<file path="src/rtl/jfpjc_pkg.sv">
// Shared JPEG-pipeline constants, types and width helpers used by the
// camera ingester and the MCU block reader.
package jfpjc_pkg;

  localparam int unsigned MCU_DIM     = 8;
  localparam int unsigned PIX_PER_MCU = 64;

  typedef enum logic [1:0] {
    ST_IDLE,
    ST_READ,
    ST_DRAIN
  } reader_state_e;

  typedef struct packed {
    logic       stripe_end;
    logic       mcu_start;
    logic [7:0] data;
  } pix_beat_t;

  function automatic int unsigned slot_width(input int unsigned ebr_size);
    return (ebr_size / PIX_PER_MCU > 1) ? $clog2(ebr_size / PIX_PER_MCU) : 1;
  endfunction

  function automatic int unsigned blk_sel_width(input int unsigned num_ebr);
    return (num_ebr > 1) ? $clog2(num_ebr) : 1;
  endfunction

endpackage

</file>
<file path="src/rtl/byte_skid_fifo.sv">
// Two-entry fall-through FIFO carrying pixel bytes with their sideband flags;
// an empty FIFO passes the incoming beat straight to the output.
module byte_skid_fifo
  import jfpjc_pkg::*;
(
  input  logic      clk,
  input  logic      rst,
  input  logic      push_i,
  input  pix_beat_t push_data_i,
  output logic      out_valid_o,
  output pix_beat_t out_data_o,
  input  logic      out_ready_i,
  output logic [1:0] count_o
);

  pix_beat_t  mem_q [2];
  logic       rd_ptr_q;
  logic       wr_ptr_q;
  logic [1:0] count_q;

  logic pop;
  logic bypass;
  logic store;
  logic deq;

  always_comb begin
    out_valid_o = (count_q != 2'd0) || push_i;
    out_data_o  = '0;
    if (count_q != 2'd0) begin
      out_data_o = mem_q[rd_ptr_q];
    end else if (push_i) begin
      out_data_o = push_data_i;
    end
    pop    = out_valid_o && out_ready_i;
    // A beat arriving at an empty FIFO that is consumed at once is never stored.
    bypass = (count_q == 2'd0) && push_i && out_ready_i;
    store  = push_i && !bypass;
    deq    = pop && (count_q != 2'd0);
  end

  always_ff @(posedge clk or posedge rst) begin
    if (rst) begin
      mem_q[0] <= '0;
      mem_q[1] <= '0;
      rd_ptr_q <= 1'b0;
      wr_ptr_q <= 1'b0;
      count_q  <= '0;
    end else begin
      if (store) begin
        mem_q[wr_ptr_q] <= push_data_i;
        wr_ptr_q        <= ~wr_ptr_q;
      end
      if (deq) begin
        rd_ptr_q <= ~rd_ptr_q;
      end
      count_q <= count_q + 2'(store) - 2'(deq);
    end
  end

  assign count_o = count_q;

endmodule

</file>
<file path="src/rtl/mcu_block_reader.sv">
// Reads a completed 8-row stripe from the idle EBR buffer and streams it
// MCU by MCU (raster order inside each 8x8 block) to the JPEG datapath.
module mcu_block_reader
  import jfpjc_pkg::*;
#(
  parameter int unsigned width_pix = 320,
  parameter int unsigned num_ebr   = 5,
  parameter int unsigned ebr_size  = 512
) (
  input  logic                               clock,
  input  logic                               reset,
  input  logic                               frontbuffer_select,
  output logic                               read_en,
  output logic                               read_buffer_select,
  output logic [blk_sel_width(num_ebr)-1:0]  read_block_select,
  output logic [$clog2(ebr_size)-1:0]        read_addr,
  input  logic [7:0]                         read_data,
  output logic [7:0]                         out_pixval,
  output logic                               out_valid,
  input  logic                               out_ready,
  output logic                               out_mcu_start,
  output logic                               out_stripe_end,
  output logic                               busy,
  output logic                               overrun
);

  localparam int unsigned BLK_W  = blk_sel_width(num_ebr);
  localparam int unsigned SLOT_W = slot_width(ebr_size);
  localparam int unsigned ADDR_W = $clog2(ebr_size);
  localparam int unsigned MCUS   = width_pix / MCU_DIM;
  localparam int unsigned MX_W   = (MCUS > 1) ? $clog2(MCUS) : 1;
  localparam logic [MX_W-1:0]  MCUX_LAST = MX_W'(MCUS - 1);
  localparam logic [BLK_W-1:0] BLK_LAST  = BLK_W'(num_ebr - 1);

  reader_state_e     state_q, state_d;
  logic              fb_prev_q;
  logic              rbs_q, rbs_d;
  logic [2:0]        px_q, px_d;
  logic [2:0]        py_q, py_d;
  logic [MX_W-1:0]   mcux_q, mcux_d;
  logic [BLK_W-1:0]  blk_q, blk_d;
  logic [SLOT_W-1:0] slot_q, slot_d;
  logic              overrun_q, overrun_d;
  logic              inflight_q;
  logic [1:0]        side_q;

  logic       toggle;
  logic       is_last;
  logic       first_px;
  logic [1:0] fifo_count;
  logic [1:0] outstanding;
  logic       fifo_pop;
  logic       drain_done;
  pix_beat_t  push_beat;
  pix_beat_t  head_beat;

  byte_skid_fifo u_fifo (
    .clk         (clock),
    .rst         (reset),
    .push_i      (inflight_q),
    .push_data_i (push_beat),
    .out_valid_o (out_valid),
    .out_data_o  (head_beat),
    .out_ready_i (out_ready),
    .count_o     (fifo_count)
  );

  always_comb begin
    push_beat = '{stripe_end: side_q[1], mcu_start: side_q[0], data: read_data};
  end

  always_ff @(posedge clock or posedge reset) begin
    if (reset) begin
      state_q    <= ST_IDLE;
      fb_prev_q  <= 1'b0;
      rbs_q      <= 1'b0;
      px_q       <= '0;
      py_q       <= '0;
      mcux_q     <= '0;
      blk_q      <= '0;
      slot_q     <= '0;
      overrun_q  <= 1'b0;
      inflight_q <= 1'b0;
      side_q     <= '0;
    end else begin
      state_q    <= state_d;
      fb_prev_q  <= frontbuffer_select;
      rbs_q      <= rbs_d;
      px_q       <= px_d;
      py_q       <= py_d;
      mcux_q     <= mcux_d;
      blk_q      <= blk_d;
      slot_q     <= slot_d;
      overrun_q  <= overrun_d;
      inflight_q <= read_en;
      side_q     <= read_en ? {is_last, first_px} : 2'b00;
    end
  end

  always_comb begin
    toggle      = frontbuffer_select != fb_prev_q;
    is_last     = (mcux_q == MCUX_LAST) && (py_q == 3'd7) && (px_q == 3'd7);
    first_px    = (py_q == 3'd0) && (px_q == 3'd0);
    outstanding = fifo_count + 2'(inflight_q);
    fifo_pop    = out_valid && out_ready;
    // Done once everything still owed leaves this cycle, so busy drops right after the last byte.
    drain_done  = (outstanding == 2'd0) || ((outstanding == 2'd1) && fifo_pop);

    state_d   = state_q;
    rbs_d     = rbs_q;
    px_d      = px_q;
    py_d      = py_q;
    mcux_d    = mcux_q;
    blk_d     = blk_q;
    slot_d    = slot_q;
    overrun_d = overrun_q;

    unique case (state_q)
      ST_IDLE: begin
        if (toggle) begin
          state_d = ST_READ;
          rbs_d   = fb_prev_q;
          px_d    = '0;
          py_d    = '0;
          mcux_d  = '0;
          blk_d   = '0;
          slot_d  = '0;
        end
      end
      ST_READ: begin
        if (toggle) begin
          overrun_d = 1'b1;
        end
        if (read_en) begin
          if (px_q == 3'd7) begin
            px_d = '0;
            if (py_q == 3'd7) begin
              py_d = '0;
              if (mcux_q == MCUX_LAST) begin
                mcux_d = '0;
                blk_d  = '0;
                slot_d = '0;
              end else begin
                mcux_d = mcux_q + MX_W'(1);
                if (blk_q == BLK_LAST) begin
                  blk_d  = '0;
                  slot_d = slot_q + SLOT_W'(1);
                end else begin
                  blk_d = blk_q + BLK_W'(1);
                end
              end
            end else begin
              py_d = py_q + 3'd1;
            end
          end else begin
            px_d = px_q + 3'd1;
          end
          if (is_last) begin
            state_d = ST_DRAIN;
          end
        end
      end
      ST_DRAIN: begin
        if (drain_done) begin
          if (toggle) begin
            state_d = ST_READ;
            rbs_d   = fb_prev_q;
            px_d    = '0;
            py_d    = '0;
            mcux_d  = '0;
            blk_d   = '0;
            slot_d  = '0;
          end else begin
            state_d = ST_IDLE;
          end
        end else if (toggle) begin
          overrun_d = 1'b1;
        end
      end
      default: state_d = ST_IDLE;
    endcase
  end

  always_comb begin
    read_en            = (state_q == ST_READ) && (outstanding < 2'd2);
    read_buffer_select = rbs_q;
    read_block_select  = blk_q;
    read_addr          = ADDR_W'({slot_q, py_q, px_q});
    busy               = state_q != ST_IDLE;
    overrun            = overrun_q;
    out_pixval         = head_beat.data;
    out_mcu_start      = head_beat.mcu_start;
    out_stripe_end     = head_beat.stripe_end;
  end

endmodule
</file>
<file path="config.mk">
export PLATFORM = asap7
export DESIGN_NAME = mcu_block_reader
export DESIGN_NICKNAME = d
export VERILOG_FILES = /design/src/rtl/jfpjc_pkg.sv /design/src/rtl/byte_skid_fifo.sv /design/src/rtl/mcu_block_reader.sv
export SDC_FILE = /design/constraint.sdc
export NUM_CORES = 1
export LEC_CHECK = 0
export ABC_CLOCK_PERIOD_IN_PS = 190
export BUFFER_PORTS_ARGS = -buffer_cell BUFx2_ASAP7_75t_R
export CAP_MARGIN = 25
export CORE_MARGIN = 1
export CORE_UTILIZATION = 53
export CORNER = BC
export CTS_CLUSTER_SIZE = 40
export DETAILED_ROUTE_END_ITERATION = 7
export PLACE_DENSITY = 0.78
export SLEW_MARGIN = 20
export SYNTH_ARGS = -nofsm -noshare
export SYNTH_HDL_FRONTEND = slang
export SYNTH_SLANG_ARGS = --single-unit
</file>
<file path="constraint.sdc">
# times in ps, capacitances in fF
create_clock -name clock -period 190 [get_ports clock]
set_input_delay 28.5 -clock clock [delete_from_list [all_inputs] [get_ports clock]]
set_output_delay 28.5 -clock clock [all_outputs]
set_load 0.5 [all_outputs]
</file>
==> impl.org, run 1 <==
** STA
- Final hold vios :: 0
- Worst setup skew after layout :: 5.00 ps
- Post-layout worst setup margin :: -22.4 ps
- Dividing the final minimum period by the clock period gives 112%.
- Setup repair after global routing could not meet its margin everywhere.
- Maximum clock rate :: 4.71 GHz
- Worst Max-Slew Pin Slew :: 133 ps
- The number of max-slew violations in the final report came to 0.
- Measured against its own limit, the worst slew margin works out to roughly three fifths.
- Post-layout minimum cycle time :: 212 ps
- Setup Viol. Count Final :: 27

** Die
- In this run the core area contains 32 standard-cell rows.
- The initial utilization of the core area, before any placement, comes to 54.7%.
- The die covers 118 um^2.
- Top-level port count :: 39
- The die is ~11 um wide.
- The die is 10.9 um tall.
- The core region is 76.0 um^2.

** Routing
- Dividing the detail-routed wire length by the instance count gives 1.54 um.
- Wire length after detailed routing :: 801 um
- After the first detailed-routing iteration, the DRC count stood at 87.
- Total via count in the routed design :: 3293
- Antenna-violating nets left :: 0
- Dividing the detail-routed via count by the number of cells gives 6.33.
- For this run, design rule violations remaining after detail routing come to 0.
- Number of search-and-repair iterations in the first detailed-routing pass :: 3

** Logic synthesis
- Count of yosys warnings during synthesis :: 1
- Of the synthesized area, sequential elements account for between 40% and 50%.
- The netlist uses 33 different library cells.
- Syn avg cell area :: between 0.1 and 0.15 um^2
- Seq cells post-synth :: 50
- The mapped netlist covers 41.6 um^2.
- Post-synthesis cell count :: approximately 310

** Global route
- The number of global-route vias before repair is 3144.
- GRT Resource Usage Total :: 8.38%
- Entering global routing, the biggest net connects approximately 50 pins.
- The first global-routing pass estimated 1350 um of wire.
- The total overflow left after global routing is 0.

** Pwr
- Power spread over the standard cell area amounts to 47200 mW/mm^2.
- Clock network fraction of total power :: 7.1%
- Combinational logic burns between 60% and 70% of the power.
- Switching power as a share of total power :: approximately 38%
- Seq pwr share :: 28.6%
- Switching power of the nets :: slightly below 1000 uW
- Total power for the finished layout comes to around 2600 uW.
- VDD sags by at most 10500 uV.
- Summed over all cells, the static leakage comes to 0.0309 uW.
- Cell internal power was estimated by the tool at 1620 uW.

** Finish
- After the last flow step, the layout net total stands at 467.
- Final standard cell area without fillers :: 55.1 um^2
- Final Core Density :: 72.5%
- Commonest cells after routing, fill and taps aside :: BUFx2 (50), DFFASRHQNx1 (50), TIEHIx1 (50)
- Of the cells placed in the final design, the portion with a size suffix greater than 1 is 40.1%.
- For this run, the number of standard cells in the final layout without fillers is 520.
- Number of fillers in the final layout :: ~420
- Relative to the synthesized area, the layout overhead comes to 32.6%.
- 0 antenna diodes ended up in the layout.

** Min path
- The tightest min-delay check is of the input port to asynchronous set/reset pin type.

** Critical path
- Required time of the critical path :: 162 ps
- The critical path in this run is classified as flop to primary output.
- Cell chain of the critical path :: BUFx3 -> AND2x2 -> BUFx6f -> AND3x1 -> AO21x1 -> BUFx2
- Arrival time of data at the critical path endpoint :: 184 ps
- The largest individual stage delay along the critical path comes from the cell DFFASRHQNx1.
- The worst setup path is captured at a primary output.
- Crit path max fanout :: 11
- Type of element launching the critical path :: flop
- In this design, the stage delay of the slowest critical-path cell is 48 ps.

** Placement
- Placer's final routability congestion estimate :: 0.539
- Timing analysis after detailed placement gives a worst setup slack of -6.82 ps.
- Placed instance count :: 486
- Port Buf Inserts :: 38
- Post-DP HPWL :: roughly 580 um
- After detailed placement, the total cell area comes to 51.4 um^2.

** Job
- Number of max-cap violations :: 0

** CTS
- After clock tree synthesis, the clock-pin slew on the worst setup and hold paths is 36 ps.
- The clock tree synthesis step divided the H-tree into 2 levels.
- The clock passes through at most 2 buffers.
- The later pin in the worst-skew pair is clocked with a latency of ~43 ps.
- TritonCTS clock tree :: done
- TritonCTS created 5 clock buffers.
- Counting every sink on the clock net gives 50.
- In this run the clock root is driven by a BUFx2.

** Run status
- The final reports fail on setup timing.
- The flow ran to the end, but the final reports show violations.
## power by group through the flow
| stage | registers [uW] | clock network [uW] | logic (uW) |
|---|---|---|---|
| after floorplan | 768 | 0 | 1030 |
| after global placement | 764 | 0 | 1430 |
| after detailed placement | 768 | 0 | 1440 |
| after CTS | 746 | 185 | 1610 |
| after global routing | 757 | 196 | 1740 |
| final | 746 | 185 | 1670 |
## path summary, 6_finish.rpt
kind | cells after the start | slack (ps) | from | endpoint
setup / recovery | 6 | -22 | u_fifo.count_o[0] | out_pixval[7]
setup reg to reg | 8 | -16 | inflight_q | mcux_q[1]
hold reg to reg | 1 | 40 | fb_prev_q | read_buffer_select
hold / removal | 3 | 6 | reset | u_fifo.mem_q[1]
max in group asynchronous | 3 | 140 | reset | state_q[0]
min in group clock | 3 | 7 | frontbuffer_select | fb_prev_q
## Yosys cell counts (all sizes together)
master	count	area, um^2
AND2	11	0.962
AND3	19	1.68
AND4	4	0.408
AO21	37	3.24
AO22	2	0.277
AO221	3	0.452
AO32	2	0.233
AOI21	7	0.816
AOI22	1	0.146
AOI221	1	0.204
BUF	14	1.25
DFFASRHQN	50	19.0
INV	41	1.79
NAND2	31	2.71
NOR2	13	1.14
OA21	29	2.96
OA211	5	0.583
OAI21	6	0.700
OAI22	1	0.146
OR2	6	0.525
OR3	8	0.714
OR4	6	0.627
OR5	2	0.233
TIEHI	1	0.0437
XNOR2	3	0.481
XOR2	2	0.321
## metrics by stage
step	TNS [ps]	hold WS, ps
floorplan	-68.7	18.5
global placement	-4.98	31.3
detailed placement	-26.8	31.4
CTS	-334	6.28
global route	-541	3.81
finish	-403	5.65
## repair_timing
| item | in CTS | in global routing |
|---|---|---|
| pin swaps | 15 | 10 |
| endpoints found under the hold margin | 17 | 0 |
| hold buffers | 10 | 0 |
| gates resized for setup | 23 | 6 |
| endpoints found under the setup margin | 24 | 49 |
| setup buffers | 13 | 5 |
## logic make-up after synthesis
| logic type | synth area share (%) |
|---|---|
| AOI/OAI and AO/OA | 23.4 |
| and+or+nand+nor | 21.6 |
| DFF | 45.6 |
| buffers and inverters | 7.33 |
| xor gates and xnor gates | 1.93 |
| other | 0.105 |
## final cells by class
class	count	area, um^2	share of cell area, %
inverter	41	1.79	3.25
sequential	50	19.0	34.4
timing repair buffer	108	9.90	18.0
clock buffer	5	0.365	0.661
tap	64	1.87	3.38
multi-input combinational	199	19.8	36.0
tie	50	2.19	3.97
clock inverter	3	0.248	0.449
## state kept, by name, indices dropped and copies added (netlist names), 3 cells and up
signal	count
mcux_q	6
px_q	3
slot_q	3
read_block_select	3
u_fifo.mem_q	20
py_q	3
## critical path, delay by kind of cell, from the launching register on
family / cells / cell delay [ps]
buf+inv: 3 / 46
simple gates: 2 / 30
compound gates: 1 / 16
flops: 1 / 48
## metal layers
layer | GRT usage, % | vias up | wire length [um]
M6 | 0 | 0 | 0
M5 | 1.98 | 0 | 18
M2 | 18.7 | 1828 | 306
M1 | - | 1276 | -
M3 | 18.0 | 165 | 420
M4 | 2.01 | 24 | 56
M7 | 0 | - | 0
No activity file was read; power rests on OpenSTA's default activity.
==> run 2: changes to the inputs <==
--- a/config.mk
+++ b/config.mk
@@ -5,7 +5,7 @@
 export SDC_FILE = /design/constraint.sdc
 export NUM_CORES = 1
 export LEC_CHECK = 0
-export ABC_CLOCK_PERIOD_IN_PS = 190
+export ABC_CLOCK_PERIOD_IN_PS = 180
 export BUFFER_PORTS_ARGS = -buffer_cell BUFx2_ASAP7_75t_R
 export CAP_MARGIN = 25
 export CORE_MARGIN = 1
==> constraint.sdc (replaced) <==
# times in ps, capacitances in fF
create_clock -name clock -period 180 [get_ports clock]
set_input_delay 27 -clock clock [delete_from_list [all_inputs] [get_ports clock]]
set_output_delay 27 -clock clock [all_outputs]
set_load 0.5 [all_outputs]
==> impl.org, run 2 (same netlist as run 1, synthesis figures left out) <==
** Run status
- The run finished, with violations left.
- Failing checks :: setup timing

** STA
- The remaining max-slew budget at the tightest pin is 65.2% (+6.9 points).
- RSZ-0062 raised after global routing :: true
- The tightest hold margin is 6.35 ps (+0.700 ps).
- Worst setup skew after layout :: 4.24 ps (-0.765 ps)
- The count of final setup violators is 50 (+85%).
- Final hold vios :: 0 (unchanged)
- Worst Max-Slew Pin Slew :: 111 ps (-22.1 ps)
- The number of max-slew violations in the final report came to 0 (unchanged).
- The worst setup slack after layout is -32.9 ps (-10.6 ps).
- Post-layout minimum cycle time :: roughly 210 ps
- Period Utilization, post-route :: 118%
- Based on the critical path, the design can be clocked at up to 4.70 GHz.

** Routing
- The final wirelength was 842 um (+5.1%).
- Number of search-and-repair iterations in the first detailed-routing pass :: 3 (unchanged)
- The ratio of routed vias to standard cells came to 6.27 (-1.0%).
- The post-route antenna net violation count was 0 (unchanged).
- Routed wire per std cell :: 1.60 um (+3.7%)
- The number of remaining DRC errors was 0 (unchanged).
- The count of vias placed by the detailed router is 3303 (+0.30%).
- The initial detailed-routing violation count is 68 (-22%).

** Pwr
- The total power per unit cell area was 50900 mW/mm^2 (+7.8%).
- Leakage power of the design :: 0.0334 uW (+8.0%)
- The worst supply voltage drop on vdd is 12400 uV (+18%).

** Finish
- Registers with the most flip-flops :: u_fifo.mem_q (20), mcux_q (6)
- Ratio of cells with drive above 1 in the final layout :: 44.1% (+3.9 points)
- The antenna diode instance count was 0 (unchanged).
- Final nets :: 474 (+1.5%)
- Final Core Density :: 75.2% (+2.6 points)
- Area grow syn2layout :: 37.4%
- The sequential cell area in the final layout was 19.0 um^2 (unchanged).
- Most common cell after layout, fill and taps aside :: BUFx3
- Top register by number of flip-flops :: u_fifo.mem_q
- In the layout the commonest cells are BUFx3 (52), DFFASRHQNx1 (50), TIEHIx1 (50).
- The flip-flop count of the largest register after layout came to 20 (unchanged).
- Number of fillers in the final layout :: 392 (-6.9%)
- Area taken by multi-input logic gates :: 20.7 um^2 (+4.6%)

** Min path
- Hold Path Stages :: 3
- The min-delay analysis places its worst path in the category input port to flop.

** CTS
- Number of clock sinks seen by CTS :: 50 (unchanged)
- The clock transition at the register clock pins on the worst setup and hold paths after CTS is 34 ps (-2 ps).
- The TritonCTS buffer count is 5 (unchanged).
- The maximum root-to-sink buffer count came to 2 (unchanged).
- TritonCTS built the clock tree.
- H-tree levels :: 2 (unchanged)
- Clk Latency, worst-skew pair :: 42 ps (about the same)
- Cell at the root of the clock tree :: BUFx2

** Critical path
- Crit path max fanout :: 7 (-4)
- Top Family by Delay on Critical Path :: simple AND/OR/NAND/NOR gates
- The cell count along the critical path is 7 (+1).
- Kind of capture point of the worst setup path :: flop
- Setup Crit Path Kind :: flop to flop
- The worst setup slack for register-to-register paths was -33 ps (-17 ps).
- Max incr delay on CP :: 49 ps (about the same)
- The critical path data required time was 208 ps (+47 ps).
- Most numerous cell on the critical path :: BUFx3
- Depth of the most critical reg-to-reg path :: 7 (-1)
- Type of element launching the critical path :: flop
- Arrival time of data at the critical path endpoint :: 241 ps (+57 ps)
- Critical path buffers and inverters :: 2 (-1)
- Traced cell by cell, the critical path runs through BUFx3 -> OR3x2 -> AND3x4 -> AO221x2 -> BUFx3 -> OR3x1 -> OAI21x1.
- The slowest stage of the critical path is the DFFASRHQNx1 cell.

** Die
- The total core area is 76.0 um^2 (unchanged).
- The area of the die is 118 um^2 (unchanged).
- The die boundary width is 10.9 um (unchanged).
- The number of placement rows was 32 (unchanged).
- Top-level port count :: 39 (unchanged)
- The chip height was 10.9 um (unchanged).
- The starting density of the core was 54.7% (unchanged).

** Global route
- The maximum number of pins on one net before global-route repair was 51 (unchanged).
- The first-pass GRT wire length is 1380 um (+2.1%).
- Remaining global-route overflow :: 0 (unchanged)
- The number of global-route vias before repair was 3127 (-0.54%).
- GRT Resource Usage Total :: 8.72% (+0.34 points)

** Placement
- The last weighted congestion value of the routability-driven placer came to 0.521 (-3.2%).
- The sum of net half-perimeters after detailed placement was 586 um (+0.60%).
- Port Buf Inserts :: 38 (unchanged)

** Job
- The max-cap check violation count came to 0 (unchanged).
[run 2: cell types whose count changed in the layout (fill, tap and decap cells not counted), sizes merged]
cell and change:
BUF +8, INV -1
[run 2: layout make-up]
cell class / instances / share of cell area, %
Tie cell: 50 / 3.83
Clock inverter: 2 / 0.281
Clock buffer: 6 / 0.765
Multi-Input combinational cell: 199 / 36.3
Timing Repair Buffer: 115 / 19.2
Sequential cell: 50 / 33.2
Tap cell: 64 / 3.27
Inverter: 41 / 3.21
[run 2: path summary, 6_finish.rpt]
kind	startpoint	endpoint
worst max-delay path	u_fifo.count_o[1]	mcux_q[0]
worst min-delay path	frontbuffer_select	fb_prev_q
worst max register to register	u_fifo.count_o[1]	mcux_q[0]
worst min register to register	mcux_q[4]	mcux_q[4]
max in group asynchronous	reset	side_q[0]
min in group asynchronous	reset	u_fifo.mem_q[11]
[run 2: per-layer routing]
layer	vias to the layer above	GRT usage, %	routed length, um
M3	183	19.4	450
M7	-	0	0
M6	0	0	0
M2	1808	18.5	304
M5	0	2.05	19
M4	22	2.21	67
M1	1290	-	-
[run 2: power by group]
group | leakage, uW | total, uW | internal, uW | switching [uW]
clock network | 0.000375 | 191 | 52.3 | 138
registers | 0.00582 | 807 | 651 | 155
logic | 0.0272 | 1910 | 1110 | 804
[run 2: through the flow]
step	power (uW)	std cells	TNS [ps]	area [um^2]	worst slack [ps]
6_report	2910	527	-770	57.2	-32.9
5_1_grt	3010	527	-1011	57.2	-39.7
4_1_cts	2800	524	-651	55.9	-31.7
3_5_place_dp	2360	489	-375	51.6	-18.2
3_3_place_gp	2340	489	-288	51.6	-14.4
2_1_floorplan	1900	354	-349	43.7	-23.4
[run 2: what timing repair did]
item	in CTS	in global routing
hold endpoints to repair	17	0
pin swaps	21	19
gates resized for setup	39	23
cloned	2	1
endpoints found under the setup margin	47	56
setup buffers	15	3
hold buffers	10	0
[run 2: worst reg2reg max path: cells and delay by family, from the launching register on]
kind	cells	stage delay, ps
simple gates	3	70
flops	1	49
compound gates	2	41
buf+inv	2	38
==> run 3: changes to the inputs <==
--- a/config.mk
+++ b/config.mk
@@ -14,6 +14,7 @@
 export CTS_CLUSTER_SIZE = 40
 export DETAILED_ROUTE_END_ITERATION = 7
 export PLACE_DENSITY = 0.78
+export SETUP_SLACK_MARGIN = 30.0
 export SLEW_MARGIN = 20
 export SYNTH_ARGS = -nofsm -noshare
 export SYNTH_HDL_FRONTEND = slang
==> impl.org, run 3 (same netlist as run 1, synthesis figures left out) <==
** Run status
- Status :: complete, but fails checks
- Failing checks :: setup timing

** Critical path
- Tracing the worst setup path back leads to its startpoint at inflight_q.
- The worst setup slack for register-to-register paths was -32 ps (about the same).
- Cell chain of the critical path :: BUFx3 -> BUFx6f -> BUFx6f -> BUFx3 -> BUFx6f -> OAI21x1 -> AO21x1 -> AND4x1 -> OA21x2 -> OR2x2
- Kind of capture point of the worst setup path :: flop
- The maximum cell stage delay along the critical path is 48 ps (about the same).
- STA classifies the critical path startpoint as a flop.
- Most numerous cell on the critical path :: BUFx6f
- The worst setup path is of the flop to flop kind.
- On the critical path, the stage with the largest delay is an instance of DFFASRHQNx1.
- The data arrival time of the critical path came to 241 ps (about the same).
- Crit path max fanout :: 4 (-3)
- In this run the critical register-to-register path is captured at overrun.
- The path depth of the worst reg2reg path is 10 (+3).
- The critical path data required time is 209 ps (about the same).
- Reg-to-reg startpoint :: inflight_q

** Die
- Total die area :: 118 um^2 (unchanged)
- Core area :: 76.0 um^2 (unchanged)
- The starting density of the core is 54.7% (unchanged).
- The count of pins on the block boundary is 39 (unchanged).
- The chip height is 10.9 um (unchanged).
- The die boundary width was 10.9 um (unchanged).
- The number of placement rows came to 32 (unchanged).

** Pwr
- Clock network fraction of total power :: 6.4% (-0.2 points)
- Seq pwr share :: 25.1% (-2.6 points)
- The net switching power came to 1190 uW (+8.2%).
- Internal power of the cells :: 2010 uW (+11%)
- Combinational share of power :: 68.5% (+2.8 points)
- Total power per unit cell area :: 51900 mW/mm^2 (+2.0%)
- The worst supply voltage drop on vdd is 12100 uV (-2.4%).
- The cell leakage power is 0.0378 uW (+13%).
- The proportion of total power due to net switching came to 37.1% (-0.62 points).
- The total power was 3200 uW (+10%).

** STA
- Worst Max-Slew Pin Slew :: 110 ps (-1.19 ps)
- Period Utilization, post-route :: 118% (-0.58 points)
- Setup repair after global routing could not meet its margin everywhere.
- Setup Viol. Count Final :: 56 (+12%)
- The worst setup slack after layout came to -31.9 ps (+1.04 ps).
- The number of max-slew violations in the final report came to 0 (unchanged).
- The time the worst path needs with I/O delays and setup came to 212 ps (-1.04 ps).
- The clock skew after layout is 3.94 ps (-0.299 ps).
- The remaining max-slew budget at the tightest pin is 65.6% (+0.37 points).
- The timing-limited maximum frequency was 4.72 GHz (+0.49%).
- Worst slack on hold paths :: 6.50 ps (+0.148 ps)
- The count of final hold-check violations came to 0 (unchanged).

** CTS
- TritonCTS built the clock tree.
- The cell sitting at the root of the clock tree is a BUFx2.
- The TritonCTS buffer count was 5 (unchanged).
- Clock buffer depth :: 2 (unchanged)
- The number of H-tree levels is 2 (unchanged).
- Number of clock sinks seen by CTS :: 50 (unchanged)
- Register clock-pin slew on the reported worst setup and hold paths :: 32 ps (-2 ps)
- The worst-skew pair later-pin latency came to 42 ps (about the same).

** Min path
- Hold Path Stages :: 3 (unchanged)
- Source of the worst hold timing path :: frontbuffer_select
- The tightest min-delay check is of the input port to flop type.
- For hold timing, the worst endpoint is fb_prev_q.

** Finish
- Final standard cell area without fillers :: 61.6 um^2 (+7.8%)
- Antenna diode count :: 0 (unchanged)
- Number of cells in the finished layout apart from fillers :: 572 (+8.5%)
- Registers with the most flip-flops :: u_fifo.mem_q (20), mcux_q (6)
- Final Core Density :: 81.0% (+5.9 points)
- Number of fillers in the final layout :: 327 (-17%)
- The flip-flop count of the largest register after layout came to 20 (unchanged).
- More flip-flops sit in one register than any other, and that register is u_fifo.mem_q.
- From synthesis to final layout, the design area changed by 48.1%.
- The layout cell share with drive strength beyond 1 was 51.0% (+6.9 points).
- Most common cell after layout, fill and taps aside :: BUFx3
- Commonest cells after routing, fill and taps aside :: BUFx3 (109), DFFASRHQNx1 (50), TIEHIx1 (50)
- The final-stage net count is 519 (+9.5%).

** Routing
- Drt drc :: 0 (unchanged)
- The routed wirelength normalized by instance count was 1.69 um (+5.5%).
- The count of vias placed by the detailed router came to 3587 (+8.6%).
- The initial detailed-routing violation count came to 101 (+49%).
- The final wirelength came to 964 um (+14%).
- Antenna-violating nets left :: 0 (unchanged)
- The ratio of routed vias to standard cells was 6.27 (about the same).
- Number of search-and-repair iterations in the first detailed-routing pass :: 4 (+1)

** Global route
- First-pass GRT wire length :: 1510 um (+9.3%)
- Via count of the first global-routing pass :: 3369 (+7.7%)
- Maximum number of pins on one net before global-route repair :: 51 (unchanged)
- The global-route usage over all layers came to 9.52% (+0.79 points).
- Remaining global-route overflow :: 0 (unchanged)

** Placement
- Post-DP HPWL :: 612 um (+4.5%)
- The number of buffers added on ports came to 38 (unchanged).
- Placed instance count :: 499 (+2.0%)
- The last weighted congestion value of the routability-driven placer came to 0.539 (+3.3%).
- Area after DPL :: 52.6 um^2 (+1.8%)

** Job
- Number of max-cap violations :: 0 (unchanged)
[run 3: cell count changes in the layout (fill, tap and decap cells not counted), sizes merged]
cell,previous run,this run
BUF,121,165
AO221,3,4
[run 3: cell type report]
class	count	area [um^2]	area share, %
tie	50	2.19	3.55
sequential	50	19.0	30.8
timing repair buffer	159	14.8	23.9
inverter	41	2.01	3.27
tap	64	1.87	3.03
multi-input combinational	200	21.2	34.3
clock buffer	6	0.539	0.876
clock inverter	2	0.146	0.237
[run 3: repair_timing]
item,in CTS,in global routing
setup buffers,34,17
hold buffers,10,0
pin swaps,29,10
setup endpoints to repair,73,74
cloned,4,0
hold endpoints to repair,17,0
resized for setup,65,18
[run 3: metrics by stage]
stage / setup TNS, ps / setup slack (ps)
detailed placement: -364 / -14.3
global route: -1314 / -39.0
CTS: -885 / -31.3
floorplan: -349 / -23.4
finish: -1050 / -31.9
global placement: -281 / -11.7
[run 3: power groups by stage]
stage	combinational, uW	clock (uW)	sequential [uW]
global route	2270	220	813
detailed placement	1620	0	804
global placement	1600	0	800
finish	2190	206	803
CTS	2000	208	790
floorplan	1100	0	811
[run 3: worst max-delay path by stage]
stage	slack [ps]	end	cells after the start
floorplan	-23	mcux_q[3]	7
global placement	-12	slot_q[0]	6
detailed placement	-14	slot_q[1]	6
CTS	-31	out_stripe_end	5
global route	-39	out_pixval[7]	7
finish	-32	overrun	10
[run 3: layer usage]
| metal | wire length [um] | vias up | track usage (%) |
|---|---|---|---|
| M4 | 84 | 26 | 2.04 |
| M1 | - | 1384 | - |
| M3 | 541 | 230 | 21.8 |
| M2 | 314 | 1947 | 19.5 |
| M6 | 0 | 0 | 0 |
| M5 | 24 | 0 | 2.47 |
| M7 | 0 | - | 0 |
[run 3: critical path, delay by kind of cell (launching register included)]
family,cells,cell delay (ps)
buf+inv,5,70
flops,1,48
compound gates,3,41
simple gates,2,39
